===== config.mk =====
export PLATFORM = asap7
export DESIGN_NAME = tl_write_back_pipe
export DESIGN_NICKNAME = d
export VERILOG_FILES = /design/src/rtl/tl_write_back_pipe.sv
export SDC_FILE = /design/constraint.sdc
export NUM_CORES = 1
export LEC_CHECK = 0
export ABC_AREA = 1
export BUFFER_PORTS_ARGS = -buffer_cell BUFx2_ASAP7_75t_R
export CAP_MARGIN = 10
export CORE_MARGIN = 1
export CORE_UTILIZATION = 25
export CORNER = BC
export CTS_CLUSTER_SIZE = 25
export DETAILED_ROUTE_END_ITERATION = 8
export PLACE_DENSITY = 0.53
export RECOVER_POWER = 100
export SLEW_MARGIN = 15
export SYNTH_ARGS = -nofsm -noshare
export SYNTH_HDL_FRONTEND = slang
export SYNTH_SLANG_ARGS = --single-unit

===== constraint.sdc =====
# times in ps, capacitances in fF
create_clock -name i_clock -period 360 [get_ports i_clock]
set_clock_uncertainty 10 [all_clocks]
set_input_delay 36 -clock i_clock [delete_from_list [all_inputs] [get_ports i_clock]]
set_output_delay 36 -clock i_clock [all_outputs]
set_load 2 [all_outputs]

===== src/rtl/tl_write_back_pipe.sv =====
// tl_write_back_pipe
// Pipelined write-back stage. Holds the MEM/WB pipeline register, which
// supports stall, flush and a valid bit. From the registered state it
// selects what is written back: the ALU result, the extracted and extended
// load data, or the link address. It also counts committed register writes
// for debug.
//
// Ports:
//   i_clock, i_reset      clock and synchronous active-high reset
//   i_valid               MEM stage holds a valid instruction
//   i_stall, i_flush      hold / bubble the MEM/WB register (flush wins)
//   i_read_data           raw word from data memory
//   i_result_alu          ALU result; bits [1:0] give the load byte offset
//   i_pc_link             return address for link instructions
//   i_write_reg           destination register
//   i_senial_control      [0] RegWrite [1] MemtoReg [2] Link
//                         [4:3] load size (00 byte, 01 half, 1x word)
//                         [5] unsigned load
//   o_write_data          register-file write data
//   o_write_reg           register-file write address (always driven)
//   o_reg_write           register-file write enable (never for r0)
//   o_fwd_data            copy of o_write_data for the forwarding unit
//   o_retired             wrapping count of committed register writes
module tl_write_back_pipe #(
    parameter int len               = 32,
    parameter int NB_SENIAL_CONTROL = 8,
    parameter int NB_ADDR_REG       = 5,
    parameter int NB_RETIRED        = 16
) (
    input  logic                         i_clock,
    input  logic                         i_reset,
    input  logic                         i_valid,
    input  logic                         i_stall,
    input  logic                         i_flush,
    input  logic [len-1:0]               i_read_data,
    input  logic [len-1:0]               i_result_alu,
    input  logic [len-1:0]               i_pc_link,
    input  logic [NB_ADDR_REG-1:0]       i_write_reg,
    input  logic [NB_SENIAL_CONTROL-1:0] i_senial_control,
    output logic [len-1:0]               o_write_data,
    output logic [NB_ADDR_REG-1:0]       o_write_reg,
    output logic                         o_reg_write,
    output logic [len-1:0]               o_fwd_data,
    output logic [NB_RETIRED-1:0]        o_retired
);

    // Control bit positions inside the control word
    localparam int CTRL_REG_WRITE = 0;
    localparam int CTRL_MEM_TO_REG = 1;
    localparam int CTRL_LINK = 2;
    localparam int CTRL_UNSIGNED = 5;

    // Only the low six control bits mean anything to this stage, so only
    // those are kept in the pipeline register.
    logic                   wb_valid;
    logic [5:0]             wb_ctrl;
    logic [len-1:0]         wb_read_data;
    logic [len-1:0]         wb_result_alu;
    logic [len-1:0]         wb_pc_link;
    logic [NB_ADDR_REG-1:0] wb_write_reg;
    logic [NB_RETIRED-1:0]  retired_count;

    logic [1:0]             load_offset;
    logic [7:0]             byte_lane;
    logic [15:0]            half_lane;
    logic [len-1:0]         load_data;

    // The upper control bits are reserved for other stages.
    generate
        if (NB_SENIAL_CONTROL > 6) begin : g_spare_ctrl
            logic unused_ctrl_bits;
            assign unused_ctrl_bits = &{1'b0, i_senial_control[NB_SENIAL_CONTROL-1:6]};
        end
    endgenerate

    // MEM/WB register. A flush clears only valid and control, which is
    // enough to make the slot a bubble. The data fields keep their values.
    always_ff @(posedge i_clock) begin
        if (i_reset) begin
            wb_valid      <= 1'b0;
            wb_ctrl       <= '0;
            wb_read_data  <= '0;
            wb_result_alu <= '0;
            wb_pc_link    <= '0;
            wb_write_reg  <= '0;
        end else if (i_flush) begin
            wb_valid <= 1'b0;
            wb_ctrl  <= '0;
        end else if (!i_stall) begin
            wb_valid      <= i_valid;
            wb_ctrl       <= i_senial_control[5:0];
            wb_read_data  <= i_read_data;
            wb_result_alu <= i_result_alu;
            wb_pc_link    <= i_pc_link;
            wb_write_reg  <= i_write_reg;
        end
    end

    // Retired-write counter. An instruction only counts on the edge where
    // it actually leaves the stage. A stalled write therefore counts once,
    // and a write that is flushed or reset away does not count.
    always_ff @(posedge i_clock) begin
        if (i_reset) begin
            retired_count <= '0;
        end else if (o_reg_write && !i_stall && !i_flush) begin
            retired_count <= retired_count + 1'b1;
        end
    end

    // Load lane extraction (little-endian). For halfword loads only the
    // upper offset bit matters, so a misaligned half is quietly rounded
    // down instead of trapping.
    always_comb begin
        load_offset = wb_result_alu[1:0];
        byte_lane   = 8'(wb_read_data >> {load_offset, 3'b000});
        half_lane   = 16'(wb_read_data >> {load_offset[1], 4'b0000});
        load_data   = wb_read_data;
        if (!wb_ctrl[4]) begin
            if (!wb_ctrl[3]) begin
                load_data = wb_ctrl[CTRL_UNSIGNED]
                          ? {{(len-8){1'b0}}, byte_lane}
                          : {{(len-8){byte_lane[7]}}, byte_lane};
            end else begin
                load_data = wb_ctrl[CTRL_UNSIGNED]
                          ? {{(len-16){1'b0}}, half_lane}
                          : {{(len-16){half_lane[15]}}, half_lane};
            end
        end
    end

    // Write-back source select. Link overrides MemtoReg so that a
    // jump-and-link always writes its return address.
    always_comb begin
        if (wb_ctrl[CTRL_LINK]) begin
            o_write_data = wb_pc_link;
        end else if (wb_ctrl[CTRL_MEM_TO_REG]) begin
            o_write_data = load_data;
        end else begin
            o_write_data = wb_result_alu;
        end
    end

    assign o_fwd_data  = o_write_data;
    assign o_write_reg = wb_write_reg;
    assign o_reg_write = wb_valid && wb_ctrl[CTRL_REG_WRITE] && (wb_write_reg != '0);
    assign o_retired   = retired_count;

endmodule

# After elaboration in Yosys (flattened, before gate mapping)
# Index checks and enable logic that the tools add are counted.
[classes] n_eq_ne=0 mux=6 shifts=2 multipliers=0 n_div=0 bitwise_logic=2 reduce_logical=9 add_sub_neg=1 order_cmp=0
[ops] cell="$mux W32" count=6
[ops] cell="$shr A32 B5 Y16" count=1
[ops] cell="$shr A32 B5 Y8" count=1
[ops] cell="$add A16 B1 Y16 const B" count=1
[ops] cell="$reduce_bool A5 Y1" count=1
[ops] cell="$logic_and A1 B1 Y1" count=4
[ops] cell="$logic_not A1 Y1" count=2
[ops] cell="$not A1 Y1" count=2
[ops] cell="$reduce_and A2 Y1" count=1
[ops] cell="$reduce_or A2 Y1" count=1
[totals] elab_cells=27 input_bits=114 ramBits=0 latchBits=0 mem_count=0 rom_bits=0 out_inout_bits=86 reg_bits=124

# Depth between registers and ports, before layout
# Gate-level depths: netlist (run 1).
[depth] word_depth=6 depth_mapped=9 depth_no_buf=8

# Worst setup path after synthesis (run 1)
# No wires, ideal clock.
[synth_timing] path_type="register to output" from="reg wb_ctrl[3]" to="out o_write_data[21]" stages_incl_launch_ff=9 path_slack_ps=128.4 t_arrival_ps=185.6 required_ps=314.0 path_cell_list="DFFHQNx1 > INVx3 > NOR2x2 > NAND2x2 > NAND3x2 > BUFx12f > AOI21x1 > OAI21x1 > BUFx2"
[synth_between] elab_chain_len=4
[synth_lines] element="start, declared" line_no="56" text="logic [5:0] wb_ctrl;"
[synth_lines] element="start signal, assigned" line_no="91" text="wb_ctrl <= i_senial_control[5:0];"
[synth_lines] element="$mux W32" line_no="119" text="if (!wb_ctrl[3]) begin"
[synth_lines] element="$mux W32" line_no="118" text="if (!wb_ctrl[4]) begin"
[synth_lines] element="$mux W32" line_no="136" text="end else if (wb_ctrl[CTRL_MEM_TO_REG]) begin"
[synth_lines] element="$mux W32" line_no="134" text="if (wb_ctrl[CTRL_LINK]) begin"
[synth_lines] element="end, declared" line_no="40" text="output logic [len-1:0] o_write_data,"
# Every way passes these cells.

# Worst setup path in the final report (run 1)
[layout_timing] from="reg wb_ctrl[3]" to="out o_fwd_data[11]"
[layout_between] elab_chain_len=4
[layout_lines] element="$mux W32" line_no="119"
[layout_lines] element="$mux W32" line_no="118"
[layout_lines] element="$mux W32" line_no="136"
[layout_lines] element="$mux W32" line_no="134"
[layout_lines] element="end, declared" line_no="43" text="output logic [len-1:0] o_fwd_data,"
# Every way passes these cells.

==> run metrics, run 1 <==
total power=1.579 mW; H-tree Lvls=4; worst reg2reg path startpoint=wb_ctrl[0]$_SDFFE_PP0N_; Post-synth ARST share=0%; Syn Std Cell Area=101.8 µm²; Yosys warning count=1; largest net degree at the start of global routing=68; CP Max Fanout=10; ANT cells=0; CTS sink count=124; DP HPWL=1997 µm; Die H=22.18 µm; syn_nets=955; hold crit path type=input port to register; Final Net Count=1381; drt initial violations=152; commonest non-fill, non-tap cells in the layout=BUFx2 (494), OA21x2 (173), DFFHQNx1 (124); Seq/Total Area, Yosys=35.53%; peak supply drop=0.004556 V; Final Wtd Congestion=0.5583; setup TNS=0 ps; hold_buf cts=228; WP data required=314 ps; Core ar.=402.4 µm²; die area=491.8 µm²; crit path max-delay cell type=DFFHQNx1; Max-Cap Viols=0; Worst Setup Start Kind=register; register clock-pin slew on the reported worst setup and hold paths=13 ps; Compound-Gate Fraction of Synth Area=37.06%; setup bufs post-CTS=0; outcome=complete, no violations; DRC=0; Filler Cells Inserted=2029; FMAX=3.020 GHz; endpoints failing setup=0; worst-margin pin slew=260.9 ps; Leakage=86.71 nW; mean routed wirelength per cell=1.991 µm; CTS buffer count=17; critical path type=register to primary output; worst r2r dst=o_retired[0]$_SDFFE_PP0P_; largest family of logic cells by synthesized area=compound AO/OA/AOI/OAI gates; Relative slew margins=18.45%; total gr overflow=0; area taken by multi-input logic gates=53.99 µm²; top flop regs=wb_pc_link: 32 flops, wb_read_data: 32 flops, wb_result_alu: 32 flops; GR Util All Layers=6.918%; Tmin final=331.1 ps; Crit path largest cell delay=51 ps; row cnt=74; Main synth FF type=DFFHQNx1; CTS max path bufs=2; input/output buffers=197; simple-gate share of the synthesized area=14.99%; Syn-to-layout area delta=39.17%; Seq cells post-synth=124; Total Wirelength=2843 µm; CTS tree=built; Initial Util=25.29%; worst setup path end=o_fwd_data[11]; final hold violations=0; worst path cell trace=INVx3 > NOR2x2 > NAND2x1 > AOI21x1 > OAI21x1 > AOI21x1 > BUFx2; Critical Path Source=wb_ctrl[3]$_SDFFE_PP0N_; Routed Antenna Nets=0; Buf/Inv on CP=2; Root Driver=BUFx4; share of layout cells above drive strength 1=60.39%; Vias=8788; Area contributors post-synth=DFFHQNx1 (36%), OA21x2 (17%), NAND2x1 (7.2%); post-cts sizing count=0; Reg2Reg Depth=6; Worst-Skew Late Latency=64 ps; RSZ-0062 raised after global routing=no; Final Max Tran Viols=0; biggest area consumer among synthesized cells=DFFHQNx1; first-pass GRT wire length=4201 µm; cell count along the critical path=7; vias in the first global route=7991; CP endpoint kind=primary output; DR vias/cell=6.154; Worst EP arrival=285 ps; Top-Level Pins=200; sequential standard cell area=36.16 µm²; die width=22.18 µm; fin crit share=91.98%; post-synthesis cell count=841; Worst R2R Setup Slack=80 ps; most common cell after layout, fill and taps aside=BUFx2; power density cells=11150 nW/µm²; Avg Inst Size Synth=0.1210 µm²; adder-cell area share of the yosys netlist=0%; Synth top area share=35.53%; DR pass1 iterations=4; XOR/XNOR share of the synthesized area=1.117%; Most common cell on crit path=AOI21x1; crit-path leading delay family=compound AO/OA/AOI/OAI gates; synth unique cells=32
logic make-up after synthesis:
kind of cell	after synthesis
compound gates	358
xor+xnor	7
buf+inv	190
flops	124
simple gates	162
metrics by stage:
stage / hold WS [ps] / util [%] / cell area [µm²] / std cells / setup WS, ps
after global placement: 37.13 / 28.47 / 114.6 / 1106 / 105.4
final: 4.119 / 35.19 / 141.6 / 1428 / 28.87
after CTS: -20.92 / 34.16 / 137.5 / 1366 / 32.17
after detailed placement: 37.07 / 28.47 / 114.6 / 1106 / 103.8
after floorplan: 31.57 / - / 101.8 / 841 / 128.4
after global routing: 0.8117 / 35.19 / 141.6 / 1428 / 15.71
cells in the mapped netlist, drive strengths merged, types with 3 or more instances:
master / count
AO21: 55
XOR2: 7
AND2: 9
OAI21: 40
NAND3: 4
NOR2: 51
NOR3: 3
BUF: 93
INV: 97
OA21: 173
AND3: 5
NAND2: 87
DFFHQN: 124
AOI21: 47
OA211: 41
layout make-up:
type                    count  share of cell area (%)
repair buffers            500                   25.84
clock inverters            12                   1.266
inverters                  97                   3.037
well taps                 148                   3.047
clock buffers              20                   3.160
multi-input cells         527                   38.12
flip-flops and latches    124                   25.53
where the power goes:
group / total (mW) / switching, mW / leakage (nW) / internal, mW
logic: 0.362 / 0.164 / 61.3 / 0.198
registers: 0.572 / 0.0167 / 20.1 / 0.555
clock network: 0.645 / 0.265 / 5.26 / 0.379
worst min path at each step:
| stage | start | end | slack [ps] | depth (start not counted) |
|---|---|---|---|---|
| floorplan | i_write_reg[0] | o_write_reg[0]$_SDFFE_PP0P_ | 32 | 1 |
| global placement | o_retired[1]$_SDFFE_PP0P_ | o_retired[1]$_SDFFE_PP0P_ | 37 | 2 |
| detailed placement | o_retired[1]$_SDFFE_PP0P_ | o_retired[1]$_SDFFE_PP0P_ | 37 | 2 |
| CTS | i_result_alu[25] | wb_result_alu[25]$_SDFFE_PP0P_ | -21 | 2 |
| global route | i_pc_link[6] | wb_pc_link[6]$_SDFFE_PP0P_ | 0.8 | 4 |
| finish | i_pc_link[6] | wb_pc_link[6]$_SDFFE_PP0P_ | 4 | 4 |
metal layers:
layer  GRT usage, %  wire (µm)  vias up
M3            12.61       1259      426
M4            2.946        247      100
M7                0          0        -
M5            2.290        132        0
M2            16.20       1204     4651
M1                -          -     3611
M6                0          0        0
worst reg2reg max path, stage by stage (launching register included):
cell and delay [ps]:
DFFHQNx1 39, OR2x2 19, AO21x1 19, NOR2x1 63
INVx1 79, NAND2x1 22, AND3x1 20
(Power assumes the default switching activity.)
==> inputs of run 2 (changes only) <==
--- a/config.mk
+++ b/config.mk
@@ -13,7 +13,7 @@
 export CORNER = BC
 export CTS_CLUSTER_SIZE = 25
 export DETAILED_ROUTE_END_ITERATION = 8
-export PLACE_DENSITY = 0.53
+export PLACE_DENSITY = 0.49
 export RECOVER_POWER = 100
 export SLEW_MARGIN = 15
 export SYNTH_ARGS = -nofsm -noshare
==> run metrics, run 2 (synthesis results as in run 1) <==
outcome=complete, no violations; post-cts sizing count=0 (unchanged); share of layout cells above drive strength 1=61.05% (+0.66 points); setup TNS=0 ps (unchanged); most common cell after layout, fill and taps aside=BUFx2; commonest non-fill, non-tap cells in the layout=BUFx2 (511), OA21x2 (173), DFFHQNx1 (124); Max-Cap Viols=0 (unchanged); top flop regs=wb_pc_link: 32 flops, wb_read_data: 32 flops, wb_result_alu: 32 flops; Crit path largest cell delay=58 ps (+7 ps); hold crit path type=input port to register; ANT cells=0 (unchanged); DP HPWL=2005 µm (+0.42%); Fin Hold WS=3.713 ps (-0.4067 ps); FMAX=2.904 GHz (-3.8%); CTS sink count=124 (unchanged); Worst-Skew Late Latency=64 ps (about the same); Initial Util=25.29% (unchanged); M3 Wirelength=1324 µm (+5.2%); DRC=0 (unchanged); Filler Cells Inserted=2103 (+3.6%); DR pass1 iterations=4 (unchanged); critical path type=register to primary output; Final Net Count=1400 (+1.4%); Buf/Inv on CP=4 (+2); RSZ-0062 raised after global routing=no; Worst EP arrival=298 ps (+13 ps); endpoints failing setup=0 (unchanged); crit path max-delay cell type=INVx1; Syn-to-layout area delta=41.45%; crit-path leading delay family=buffers and inverters; CP endpoint kind=primary output; Leakage=89.38 nW (+3.1%); Tmin final=344.4 ps (+13.24 ps); Final Max Tran Viols=0 (unchanged); mean routed wirelength per cell=2.002 µm (+0.56%); drt initial violations=127 (-16%); fin crit share=95.66% (+3.7 points); total gr overflow=0 (unchanged); Total Wirelength=2897 µm (+1.9%); worst path cell trace=BUFx3 > INVx1 > BUFx3 > AO21x1 > AOI21x1 > OAI21x1 > BUFx2; routed length on M2=1226 µm (+1.8%); DR vias/cell=6.153 (about the same); peak supply drop=0.003932 V (-14%); Vias=8903 (+1.3%); Relative slew margins=31.58% (+13 points); power density cells=12000 nW/µm² (+7.7%); register clock-pin slew on the reported worst setup and hold paths=12 ps (about the same); first-pass GRT wire length=4269 µm (+1.6%); sequential standard cell area=36.16 µm² (unchanged); Top-Level Pins=200 (unchanged); die width=22.18 µm (unchanged); worst-margin pin slew=218.9 ps (-42.02 ps); largest net degree at the start of global routing=68 (unchanged); die area=491.8 µm² (unchanged); hold_buf cts=228 (unchanged); CTS tree=built; Final Wtd Congestion=0.5515 (-1.2%); M4 WL=230 µm (-6.9%); Worst Setup Start Kind=register; input/output buffers=197 (unchanged); Core ar.=402.4 µm² (unchanged); vias in the first global route=8073 (+1.0%); Root Driver=BUFx4; setup bufs post-CTS=0 (unchanged); Die H=22.18 µm (unchanged); GR Util All Layers=7.082% (+0.16 points); WP data required=314 ps (about the same); area taken by multi-input logic gates=53.99 µm² (unchanged); CP Max Fanout=20 (+10); Routed Antenna Nets=0 (unchanged); H-tree Lvls=4 (unchanged); Most common cell on crit path=BUFx3; row cnt=74 (unchanged); CTS buffer count=17 (unchanged); CTS max path bufs=2 (unchanged); final hold violations=0 (unchanged)
run 2: cell type report:
| cell class | instances | share of cell area, % |
|---|---|---|
| clock buffers | 27 | 4.588 |
| clock inverters | 5 | 0.3444 |
| inverters | 97 | 2.998 |
| multi-input cells | 527 | 37.51 |
| flip-flops and latches | 124 | 25.12 |
| well taps | 148 | 2.998 |
| repair buffers | 519 | 26.45 |
run 2: layer usage:
metal | GRT usage (%) | part of all wire (%) | vias to the layer above
M3 | 12.90 | 46 | 389
M2 | 16.60 | 42 | 4742
M4 | 2.834 | 7.9 | 121
M5 | 2.514 | 4.0 | 2
M7 | 0 | 0 | -
M1 | - | - | 3649
M6 | 0 | 0 | 0
run 2: worst register-to-register path, stage by stage (launching register included):
cell      delay, ps
DFFHQNx1         40
OR2x2            20
AO21x1           20
NOR2x1           65
INVx2            54
NAND2x1          18
AND3x1           19
run 2: path summary, 6_finish.rpt:
check                                  from                         end  slack, ps  cells past startpoint
setup / recovery    wb_ctrl[4]$_SDFFE_PP0N_              o_fwd_data[31]         16                      7
hold / removal                 i_pc_link[5]  wb_pc_link[5]$_SDFFE_PP0P_          4                      4
setup reg to reg    wb_ctrl[0]$_SDFFE_PP0N_   o_retired[0]$_SDFFE_PP0P_        106                      6
hold reg to reg   o_retired[1]$_SDFFE_PP0P_   o_retired[1]$_SDFFE_PP0P_         38                      2
run 2: report_power, final:
part	total (mW)	leakage [nW]	switching, mW	internal (mW)
registers	0.572	20.1	0.0169	0.555
clock network	0.790	6.88	0.251	0.539
logic	0.366	62.4	0.165	0.201
run 2: stage by stage:
| stage | util (%) | area [µm²] | cells | setup slack (ps) | power (mW) |
|---|---|---|---|---|---|
| 2_1_floorplan | - | 101.8 | 841 | 128.4 | 0.8124 |
| 3_3_place_gp | 28.48 | 114.6 | 1105 | 86.92 | 0.8760 |
| 3_5_place_dp | 28.48 | 114.6 | 1105 | 87.09 | 0.8763 |
| 4_1_cts | 34.37 | 138.3 | 1365 | 16.98 | 1.719 |
| 5_1_grt | 35.77 | 143.9 | 1447 | 0.7432 | 1.773 |
| 6_report | 35.77 | 143.9 | 1447 | 15.63 | 1.728 |
==> inputs of run 3 (changes only) <==
--- a/config.mk
+++ b/config.mk
@@ -13,7 +13,6 @@
 export CORNER = BC
 export CTS_CLUSTER_SIZE = 25
 export DETAILED_ROUTE_END_ITERATION = 8
-export PLACE_DENSITY = 0.49
 export RECOVER_POWER = 100
 export SLEW_MARGIN = 15
 export SYNTH_ARGS = -nofsm -noshare
==> run metrics, run 3 (synthesis results as in run 1) <==
outcome=complete, no violations; drt initial violations=152 (+20%); top flop regs=wb_pc_link: 32 flops, wb_read_data: 32 flops, wb_result_alu: 32 flops; Leakage=85.32 nW (-4.5%); Final Net Count=1344 (-4.0%); Worst-Skew Late Latency=64 ps (about the same); DP HPWL=1985 µm (-1.0%); sw frac=25.30% (+0.24 points); DRC=0 (unchanged); sequential standard cell area=36.16 µm² (unchanged); Filler Cells Inserted=1953 (-7.1%); worst path cell trace=INVx3 > NOR2x1 > NAND2x2 > AOI21x1 > OAI21x1 > AOI21x1 > BUFx2; register clock-pin slew on the reported worst setup and hold paths=11 ps (about the same); M4 WL=280 µm (+22%); fin crit share=94.67% (-0.99 points); CP Max Fanout=10 (-50%); Relative slew margins=33.52% (+1.9 points); crit path max-delay cell type=DFFHQNx1; Final Wtd Congestion=0.5637 (+2.2%); FMAX=2.934 GHz (+1.0%); Max-Cap Viols=0 (unchanged); CTS max path bufs=2 (unchanged); area post-placement=114.5 µm² (about the same); Core ar.=402.4 µm² (unchanged); placed cells=1106 (+0.090%); post-route insts no fill=1390 (-3.9%); combinational fraction of design power=21.5% (+0.3 points); ANT cells=0 (unchanged); Syn-to-layout area delta=36.45%; input/output buffers=197 (unchanged); total gr overflow=0 (unchanged); Top-Level Pins=200 (unchanged); Buf/Inv on CP=2 (-2); Root Driver=BUFx4; setup TNS=0 ps (unchanged); most common cell after layout, fill and taps aside=BUFx2; CTS sink count=124 (unchanged); commonest non-fill, non-tap cells in the layout=BUFx2 (457), OA21x2 (173), DFFHQNx1 (124); Design Area, Final=138.9 µm² (-3.5%); total power=1.625 mW (-6.0%); Tmin final=340.8 ps (-3.546 ps); row cnt=74 (unchanged); Routed Antenna Nets=0 (unchanged); power density cells=11700 nW/µm² (-2.5%); H-tree Lvls=4 (unchanged); Initial Util=25.29% (unchanged); crit-path leading delay family=simple AND/OR/NAND/NOR gates; Die H=22.18 µm (unchanged); Worst EP arrival=295 ps (-4 ps); Worst Setup Start Kind=register; Seq pwr share=35.2% (+2.1 points); largest net degree at the start of global routing=68 (unchanged); vias in the first global route=8219 (+1.8%); Crit path largest cell delay=51 ps (-7 ps); Setup WS pre-CTS=94.37 ps (+7.285 ps); Vias=8763 (-1.6%); CTS buffer count=17 (unchanged); area taken by multi-input logic gates=53.93 µm² (-0.11%); M3 Wirelength=1290 µm (-2.6%); mean routed wirelength per cell=2.021 µm (+0.94%); CTS tree=built; Total Wirelength=2809 µm (-3.0%); GR Util All Layers=6.827% (-0.25 points); Psw=0.4111 mW (-5.1%); hold crit path type=input port to register; worst-margin pin slew=212.7 ps (-6.190 ps); routed length on M2=1140 µm (-7.0%); CP endpoint kind=primary output; RSZ-0062 raised after global routing=no; Pint=1.214 mW (-6.3%); Worst R2R Setup Slack=118 ps (+12 ps); Clk pwr share=43.3% (-2.4 points); die area=491.8 µm² (unchanged); critical path type=register to primary output; die width=22.18 µm (unchanged); WP data required=314 ps (about the same); Most common cell on crit path=AOI21x1; share of layout cells above drive strength 1=59.18% (-1.9 points); setup slack after layout=19.18 ps (+3.546 ps); endpoints failing setup=0 (unchanged); DR pass1 iterations=4 (unchanged); DR vias/cell=6.304 (+2.5%); final hold violations=0 (unchanged); first-pass GRT wire length=4205 µm (-1.5%); peak supply drop=0.004307 V (+9.5%); Final Max Tran Viols=0 (unchanged)
## run 3: stage by stage
step | util [%] | hold WS, ps
2_1_floorplan | - | 31.57
6_report | 34.50 | 2.067
4_1_cts | 34.03 | 0.01057
3_3_place_gp | 28.45 | 37.16
5_1_grt | 34.50 | 0.1100
3_5_place_dp | 28.45 | 37.03
## run 3: per-layer routing
metal	GRT usage (%)	share of wire, %
M2	15.66	41
M3	13.01	46
M4	3.002	10
M5	1.750	3.4
M6	0	0
M7	0	0
## run 3: cell type report
type	instances	area share, %
Multi-Input combinational cell	527	38.84
Tap cell	148	3.108
Inverter	97	3.118
Clock inverter	4	0.2520
Timing Repair Buffer	463	24.38
Sequential cell	124	26.04
Clock buffer	27	4.263
## run 3: worst min-delay path, delay by kind of cell
kind            cells  cell delay (ps)
compound gates      1               16
buf+inv             3               35
## run 3: final timing paths
| kind | from | endpoint | cells past startpoint |
|---|---|---|---|
| setup / recovery | wb_ctrl[3]$_SDFFE_PP0N_ | o_fwd_data[10] | 7 |
| hold / removal | i_read_data[3] | wb_read_data[3]$_SDFFE_PP0P_ | 4 |
| setup reg to reg | wb_ctrl[0]$_SDFFE_PP0N_ | o_retired[0]$_SDFFE_PP0P_ | 6 |
| hold reg to reg | o_retired[1]$_SDFFE_PP0P_ | o_retired[1]$_SDFFE_PP0P_ | 2 |
## run 3: timing repair
| item | in CTS | in global routing |
|---|---|---|
| hold buffers | 222 | 31 |
| setup buffers | 0 | 0 |
| endpoints found under the setup margin | 0 | 0 |
| gates resized for setup | 0 | 0 |
| endpoints found under the hold margin | 117 | 31 |
## run 3: power groups by stage
stage	clock [mW]	sequential [mW]	combinational [mW]
floorplan	0	0.584	0.228
global placement	0	0.587	0.286
detailed placement	0	0.587	0.288
CTS	0.710	0.573	0.342
global route	0.728	0.573	0.366
finish	0.704	0.572	0.349
